## src/rtl/arch_reg_status_file.sv

```systemverilog
// Architectural register file with per-register rename status (busy + producing ROB tag).
// Commit writes retired values; rename marks registers pending; two combinational read ports.

module arch_reg_rd_port #(
  parameter int XLEN = 32,
  parameter int NREG = 32,
  parameter int TAGW = 3,
  parameter int IDXW = 5
) (
  input  logic [IDXW-1:0]            rs_i,
  input  logic [NREG-1:0][XLEN-1:0]  regs_i,
  input  logic [NREG-1:0]            busy_i,
  input  logic [NREG-1:0][TAGW-1:0]  tags_i,
  input  logic                       commit_valid_i,
  input  logic [IDXW-1:0]            commit_idx_i,
  input  logic [TAGW-1:0]            commit_tag_i,
  input  logic [XLEN-1:0]            commit_data_i,
  output logic [XLEN-1:0]            value_o,
  output logic                       busy_o,
  output logic [TAGW-1:0]            tag_o
);

  always_comb begin
    value_o = '0;
    busy_o  = 1'b0;
    tag_o   = '0;
    if (rs_i != '0) begin
      if (!busy_i[rs_i]) begin
        value_o = regs_i[rs_i];
      end else if (commit_valid_i && commit_idx_i == rs_i &&
                   commit_tag_i == tags_i[rs_i]) begin
        // producer is retiring right now: forward its data instead of stalling a cycle
        value_o = commit_data_i;
      end else begin
        busy_o  = 1'b1;
        tag_o   = tags_i[rs_i];
        value_o = regs_i[rs_i];
      end
    end
  end

endmodule

module arch_reg_status_file #(
  parameter  int XLEN = 32,
  parameter  int NREG = 32,
  parameter  int TAGW = 3,
  localparam int IDXW = $clog2(NREG)
) (
  input  logic             clk,
  input  logic             rst_n,
  input  logic             commit_valid_i,
  input  logic [IDXW-1:0]  commit_idx_i,
  input  logic [TAGW-1:0]  commit_tag_i,
  input  logic [XLEN-1:0]  commit_data_i,
  input  logic             rename_valid_i,
  input  logic [IDXW-1:0]  rename_rd_i,
  input  logic [TAGW-1:0]  rename_tag_i,
  input  logic             flush_i,
  input  logic [IDXW-1:0]  rs1_i,
  input  logic [IDXW-1:0]  rs2_i,
  output logic [XLEN-1:0]  rs1_value_o,
  output logic             rs1_busy_o,
  output logic [TAGW-1:0]  rs1_tag_o,
  output logic [XLEN-1:0]  rs2_value_o,
  output logic             rs2_busy_o,
  output logic [TAGW-1:0]  rs2_tag_o,
  output logic [31:0]      retired_cnt_o
);

  localparam int NRD = 2;

  logic [NREG-1:0][XLEN-1:0] regs_q, regs_d;
  logic [NREG-1:0]           busy_q, busy_d;
  logic [NREG-1:0][TAGW-1:0] tag_q,  tag_d;
  logic [31:0]               cnt_q,  cnt_d;

  always_comb begin
    regs_d = regs_q;
    busy_d = busy_q;
    tag_d  = tag_q;
    cnt_d  = cnt_q;
    if (commit_valid_i) begin
      cnt_d = cnt_q + 32'd1;
      if (commit_idx_i != '0) regs_d[commit_idx_i] = commit_data_i;
    end
    if (flush_i) begin
      busy_d = '0;
    end else begin
      // tag match guards against clearing a register that was renamed again after this producer
      if (commit_valid_i && tag_q[commit_idx_i] == commit_tag_i) busy_d[commit_idx_i] = 1'b0;
      if (rename_valid_i && rename_rd_i != '0) begin
        busy_d[rename_rd_i] = 1'b1;
        tag_d[rename_rd_i]  = rename_tag_i;
      end
    end
  end

  always_ff @(posedge clk) begin
    if (!rst_n) begin
      regs_q <= '0;
      busy_q <= '0;
      tag_q  <= '0;
      cnt_q  <= '0;
    end else begin
      regs_q <= regs_d;
      busy_q <= busy_d;
      tag_q  <= tag_d;
      cnt_q  <= cnt_d;
    end
  end

  assign retired_cnt_o = cnt_q;

  logic [NRD-1:0][IDXW-1:0] rd_addr;
  logic [NRD-1:0][XLEN-1:0] rd_value;
  logic [NRD-1:0]           rd_busy;
  logic [NRD-1:0][TAGW-1:0] rd_tag;

  assign rd_addr = {rs2_i, rs1_i};

  for (genvar p = 0; p < NRD; p++) begin : g_rd
    arch_reg_rd_port #(
      .XLEN(XLEN), .NREG(NREG), .TAGW(TAGW), .IDXW(IDXW)
    ) u_rd (
      .rs_i           (rd_addr[p]),
      .regs_i         (regs_q),
      .busy_i         (busy_q),
      .tags_i         (tag_q),
      .commit_valid_i (commit_valid_i),
      .commit_idx_i   (commit_idx_i),
      .commit_tag_i   (commit_tag_i),
      .commit_data_i  (commit_data_i),
      .value_o        (rd_value[p]),
      .busy_o         (rd_busy[p]),
      .tag_o          (rd_tag[p])
    );
  end

  assign rs1_value_o = rd_value[0];
  assign rs1_busy_o  = rd_busy[0];
  assign rs1_tag_o   = rd_tag[0];
  assign rs2_value_o = rd_value[1];
  assign rs2_busy_o  = rd_busy[1];
  assign rs2_tag_o   = rd_tag[1];

endmodule
```

## config.mk

```make
export PLATFORM = asap7
export DESIGN_NAME = arch_reg_status_file
export DESIGN_NICKNAME = d
export VERILOG_FILES = /design/src/rtl/arch_reg_status_file.sv
export SDC_FILE = /design/constraint.sdc
export NUM_CORES = 2
export LEC_CHECK = 0
export ABC_CLOCK_PERIOD_IN_PS = 530
export BUFFER_PORTS_ARGS = -buffer_cell BUFx2_ASAP7_75t_R
export CORE_MARGIN = 1.5
export CORE_UTILIZATION = 65
export CORNER = BC
export CTS_BUF_LIST = BUFx8_ASAP7_75t_R
export DETAILED_ROUTE_END_ITERATION = 8
export PLACE_DENSITY = 0.9
export SLEW_MARGIN = 15
export SYNTH_ARGS = -nofsm -noshare
export SYNTH_HDL_FRONTEND = slang
export SYNTH_SLANG_ARGS = --single-unit
```

## constraint.sdc

```tcl
# times in ps, capacitances in fF
create_clock -name clk -period 530 [get_ports clk]
set_input_delay 106 -clock clk [delete_from_list [all_inputs] [get_ports clk]]
set_output_delay 106 -clock clk [all_outputs]
set_load 0.5 [all_outputs]
```

# Word-level counts from Yosys, hierarchy flattened
# Index checks and enable logic that the tools add are counted.
[classes]
add_sub_neg = 1
mux = 45
n_lt_le_gt_ge = 6
n_eq_ne = 5
multipliers = 0
bitwise_logic = 5
shifts = 0
n_div = 0
reduce_logical = 15
[op_table]
columns = ["operator", "count"]
rows = [
  ["bitwise mux 1024 bit", 1],
  ["two-way mux 32 bit", 12],
  ["binary-select mux 32 bit (select 5 bit)", 2],
  ["demux 32 bit (select 5 bit)", 1],
  ["bitwise mux 96 bit", 1],
  ["binary-select mux 3 bit (select 5 bit)", 3],
  ["adder 32 x 1 -> 32 bit, second input constant", 1],
  ["AND 32 bit", 1],
  ["NOT 32 bit", 1],
  ["bitwise OR 32 bit", 1],
  ["two-way mux 3 bit", 10],
  ["< comparator 5 x 6 -> 1 bit, second input constant", 4],
  ["nonzero test 5 bit", 4],
  ["demux 3 bit (select 5 bit)", 1],
  ["binary-select mux 1 bit (select 5 bit)", 2],
  ["demux 1 bit (select 5 bit)", 2],
  ["== test 5 bit", 2],
  ["greater-or-equal comparator 5 x 1 -> 1 bit, second input constant", 2],
  ["two-way mux 1 bit", 10],
  ["== test 3 bit", 3],
  ["logical AND 1 bit", 8],
  ["AND reduction 2 bit", 2],
  ["NOT 1 bit", 2],
  ["OR reduction 2 bit", 1],
]
[totals]
ff_bits = 1184
elab_cells = 143
memories = 0
latch_bits = 0
inputBits = 63
mem_bits_rw = 0
rom_bits = 0
output_inout_bits = 104

# Longest topological paths before layout
[depth]
word_depth = 10
ltp_mapped = 13
mapped_depth_nobuf = 9

# By module
# A second synthesis with hierarchy kept.
[unflattened]
cells_unflattened = 10028
hier_area_um2 = 1117.936
[by_module_without_submodules]
columns = ["module", "seq_area_each_um2", "n_inst", "area_per_inst_um2", "cells_per_inst"]
rows = [
  ["arch_reg_status_file", 335.048, 1, 693.950, 5490],
  ["arch_reg_rd_port", 0.000, 2, 211.993, 2269],
]

# Least setup slack after synthesis
# No wires, ideal clock.
[synth_path]
path_type = "input-to-output"
startpoint = "input port rs2_i[0]"
endpoint = "output port rs2_value_o[19]"
cell_stages = 12
required_time_ps = 424.0
arrival_time_ps = 376.1
n_path_buf = 4
path_slack_ps = 47.9
path_cell_list = "BUFx3 BUFx3 BUFx2 NAND2x1 OA211x2 OR4x1 OA211x2 XOR2x2 OR5x1 BUFx2 OA211x2 OA21x2"
[synth_between]
elab_chain_len = 7
elab_cells_between_ends = 14
classes_between = "eq/ne: 2; mux: 9; reduce/logical: 3"
[synth_rtl]
columns = ["item", "line_no", "text"]
rows = [
  ["start: declaration", "61", "input logic [IDXW-1:0] rs2_i,"],
  ["binary-select mux 3 bit (select 5 bit)", "31", "commit_tag_i == tags_i[rs_i]) begin"],
  ["two-way mux 3 bit (implied by the code)", "31", ""],
  ["== test 3 bit", "31", ""],
  ["logical AND 1 bit", "30", "end else if (commit_valid_i && commit_idx_i == rs_i &&"],
  ["two-way mux 32 bit", "30", ""],
  ["two-way mux 32 bit", "28", "if (!busy_i[rs_i]) begin"],
  ["two-way mux 32 bit *", "27", "if (rs_i != '0) begin"],
  ["end: declaration", "65", "output logic [XLEN-1:0] rs2_value_o,"],
]
# Every way passes the cells marked *; elsewhere a longest branch is shown, timed or not. The select of a mux whose other input is x is not followed.

# Final worst setup path
[layout_path]
startpoint = "input port rs1_i[1]"
endpoint = "output port rs1_value_o[7]"
[layout_between]
elab_chain_len = 7
elab_cells_between_ends = 14
classes_between = "eq/ne: 2; mux: 9; reduce/logical: 3"
[layout_rtl]
columns = ["item", "line_no", "text"]
rows = [
  ["start: declaration", "60", "input logic [IDXW-1:0] rs1_i,"],
  ["binary-select mux 3 bit (select 5 bit)", "31", ""],
  ["two-way mux 3 bit (implied by the code)", "31", ""],
  ["== test 3 bit", "31", ""],
  ["logical AND 1 bit", "30", ""],
  ["two-way mux 32 bit", "30", ""],
  ["two-way mux 32 bit", "28", ""],
  ["two-way mux 32 bit *", "27", ""],
  ["end: declaration", "62", "output logic [XLEN-1:0] rs1_value_o,"],
]
# Marked as above.

==> results.py <==
metrics = {
    "pwr": {
        "ir_drop_mv": 2.83,
        "combPwrFrac_pct": 17.6,
        "clockPowerShare_pct": 36.7,
        "power.density_nw_per_um2": 6970,
        "power_frac_seq_pct": 45.7,
        "power_switching_mw": 1.99,
        "p_leak_nw": 766,
        "internal_power_mw": 5.37,
        "swShare_pct": 27.0,
    },
    "worst_setup_path": {
        "worst_setup_path_start_kind": "input pin",
        "crit_required_ps": 424,
        "cp.arrival_ps": 439,
        "worstPathMaxFanout": 88,
        "worst_path_largest_cell_delay_ps": 65,
        "cp-end-kind": "output pin",
        "cp_slowest_cell": "OA211x2",
        "path_class": "in2out",
        "path_cells": "BUFx12f -> BUFx10 -> BUFx8 -> OA211x2 -> OR3x1 -> AND3x1 -> OR3x1 -> OA211x2 -> AO21x1 -> BUFx2",
    },
    "floorplan": {
        "start_util_pct": 65.6,
        "core_area_um2": 1590,
        "ios": 167,
        "dieArea_um2": 1850,
        "row_count": 147,
        "die_h_um": 43.0,
        "die_w_um": 43.0,
    },
    "yosys": {
        "synth_common_cells": "OA211x2 (2172), NAND2x1 (1554), DFFHQNx1 (1149)",
        "yosysSeqAreaShare_pct": 32.2,
        "synth-main-ff-cell": "DFFHQNx1",
        "synth_top_area_share_pct": 32.2,
        "synth_area_per_cell_um2": 0.117,
        "ys_seq_elements": 1149,
        "async_flop_share_pct": 0,
        "synth.most_common_cell": "OA211x2",
        "synth_nets": 8967,
        "syn_inst": 8904,
        "syn-cell-area_um2": 1040,
        "ys_warn_count": 1,
        "synth.top_cells.by_area": "DFFHQNx1 (32%), OA211x2 (24%), NAND2x1 (13%), AO21x1 (7.7%), BUFx2 (7.1%)",
        "yosys.area.top_type": "DFFHQNx1",
        "synth_cell_types": 41,
    },
    "sta": {
        "rsz0062_at_grt": "true",
        "skew_ps": 6.28,
        "period_minus_slack_ps": 545,
        "hold_violations": 0,
        "fin_ws_ps": -15.0,
        "period_share_pct": 103,
        "slew_viol_final": 0,
        "setup_violations": 18,
        "slew_headroom_pct": 20.5,
        "worst_pin_slew_ps": 254,
        "max_freq_mhz": 1830,
        "setup_tns_ps": -104,
    },
    "global_route": {
        "grt_first_pass_wirelength_mm": 45.7,
        "grt_pass1_vias": 76900,
        "grt_max_degree": 124,
        "grtUsageTotal_pct": 19.8,
        "gr-total-overflow": 0,
    },
    "clock_network": {
        "cts_buffers": 137,
        "cts.clk_slew.worst_paths_ps": 11,
        "cts_tree": "built",
        "clock_sinks": 1149,
        "clockBufferDepth": 3,
        "clk_latency_ps": 86,
        "htreeDepth": 4,
        "cts_hold_buf": 0,
        "cts_root_buf": "BUFx8",
    },
    "final_layout": {
        "final_util_pct": 66.6,
        "n_antenna_cell": 0,
        "fill_cells": 7507,
        "area_growth_pct": 1.54,
        "fin_nets": 8553,
        "drive_above_1_share_pct": 38.0,
    },
    "routing": {
        "drc_errors": 0,
        "via_count": 90200,
        "routed_via_density": 10.1,
        "dr.pass1.iters": 8,
        "ant_nets": 0,
        "drt_iter0_markers": 3456,
        "wl_per_cell_um": 3.60,
        "routed_wl_mm": 32.2,
    },
    "place": {
        "hpwl_mm": 19.6,
        "port_buffers": 166,
        "gp_congestion": 0.650,
    },
    "min_path": {
        "hp-class": "reg2reg",
    },
    "status": {
        "outcome": "finished with violations",
        "violations": "negative setup slack",
    },
    "job": {
        "maxCapViolCount": 0,
    },
}
[sequential cells by signal (all words and copies together), names as in the netlist]
register,flops
busy_q,32
retired_cnt_o,32
regs_q,992
tag_q,93
[stage by stage]
stage          total power, mW  area, µm²  hold slack, ps  cells  setup WS (ps)
3_3_place_gp              4.70       1020            47.1   8711          -9.10
5_1_grt                   7.45       1060            49.9   8944          -2.68
4_1_cts                   7.28       1050            47.8   8936          0.426
6_report                  7.37       1060            49.2   8944          -15.0
2_1_floorplan             4.51       1040            45.7   8904           47.9
3_5_place_dp              4.71       1020            47.4   8711          -8.41
[cell type report]
cell class                 instances  area [µm²]  area share (%)
clock buffer                     169        29.6            2.80
clock inverter                    56        2.95           0.279
inverter                         761        33.8            3.20
multi-input combinational       5972         599            56.7
sequential                      1149         335            31.7
tap                              368        10.7            1.02
timing repair buffer             469        45.7            4.33
[repair_timing]
item / in CTS / in global routing
cloned: 0 / 1
setup buffers: 0 / 7
gates resized for setup: 6 / 28
setup endpoints to repair: 26 / 37
pin swaps: 0 / 12
[power groups by stage]
stage	sequential, mW	combinational, mW	clock [mW]
6_report	3.37	1.30	2.70
4_1_cts	3.37	1.24	2.66
2_1_floorplan	3.47	1.04	0
3_3_place_gp	3.47	1.23	0
5_1_grt	3.37	1.31	2.77
3_5_place_dp	3.47	1.24	0
[final timing paths]
path | startpoint | end | slack (ps) | cells after the start
worst max-delay path | rs1_i[1] | rs1_value_o[7] | -15 | 10
worst min-delay path | retired_cnt_o[30] | retired_cnt_o[30] | 49 | 2
worst max register to register | retired_cnt_o[4] | retired_cnt_o[31] | 169 | 9
worst min register to register | retired_cnt_o[30] | retired_cnt_o[30] | 49 | 2
[per-layer routing]
layer / up-vias / wire length [µm] / GRT usage [%]
M7: - / 99 / 0.501
M6: 30 / 207 / 0.611
M5: 134 / 1730 / 6.36
M4: 1624 / 7410 / 9.18
M3: 11300 / 14900 / 39.0
M2: 46300 / 7890 / 42.1
M1: 30700 / - / -
[kinds of logic after synthesis]
logic type | share of synthesized area, %
and+or+nand+nor | 21.6
DFF | 32.2
AOI/OAI and AO/OA | 35.3
xor gates and xnor gates | 0.448
buffers and inverters | 10.4
[cell usage in the layout (no fill, tap or decap), types with 4 or more instances in the layout]
cell / count
AND2x2: 126
AND3x2: 11
DFFHQNx1: 1149
OA22x2: 4
INVx1: 792
NAND2x1: 1539
AO33x2: 7
AOI22x1: 5
OR2x2: 18
INVx2: 10
NOR2x1: 100
AO22x1: 17
BUFx12f: 4
AO32x1: 10
INVx4: 6
NAND2x2: 15
XOR2x2: 14
AND4x1: 7
OR3x4: 5
OR2x4: 4
BUFx3: 201
XNOR2x2: 14
BUFx4f: 4
OA21x2: 185
AO21x1: 916
BUFx6f: 93
OR3x1: 514
OR4x1: 25
INVx3: 6
BUFx8: 172
AND3x1: 180
AO221x1: 32
OA222x2: 8
OA211x2: 2172
OR5x1: 6
OAI21x1: 18
BUFx2: 159
[critical path, delay by kind of cell]
family	cells	cell delay, ps
simple gates	3	63
compound gates	3	109
buf+inv	4	94
(Power assumes the default switching activity.)
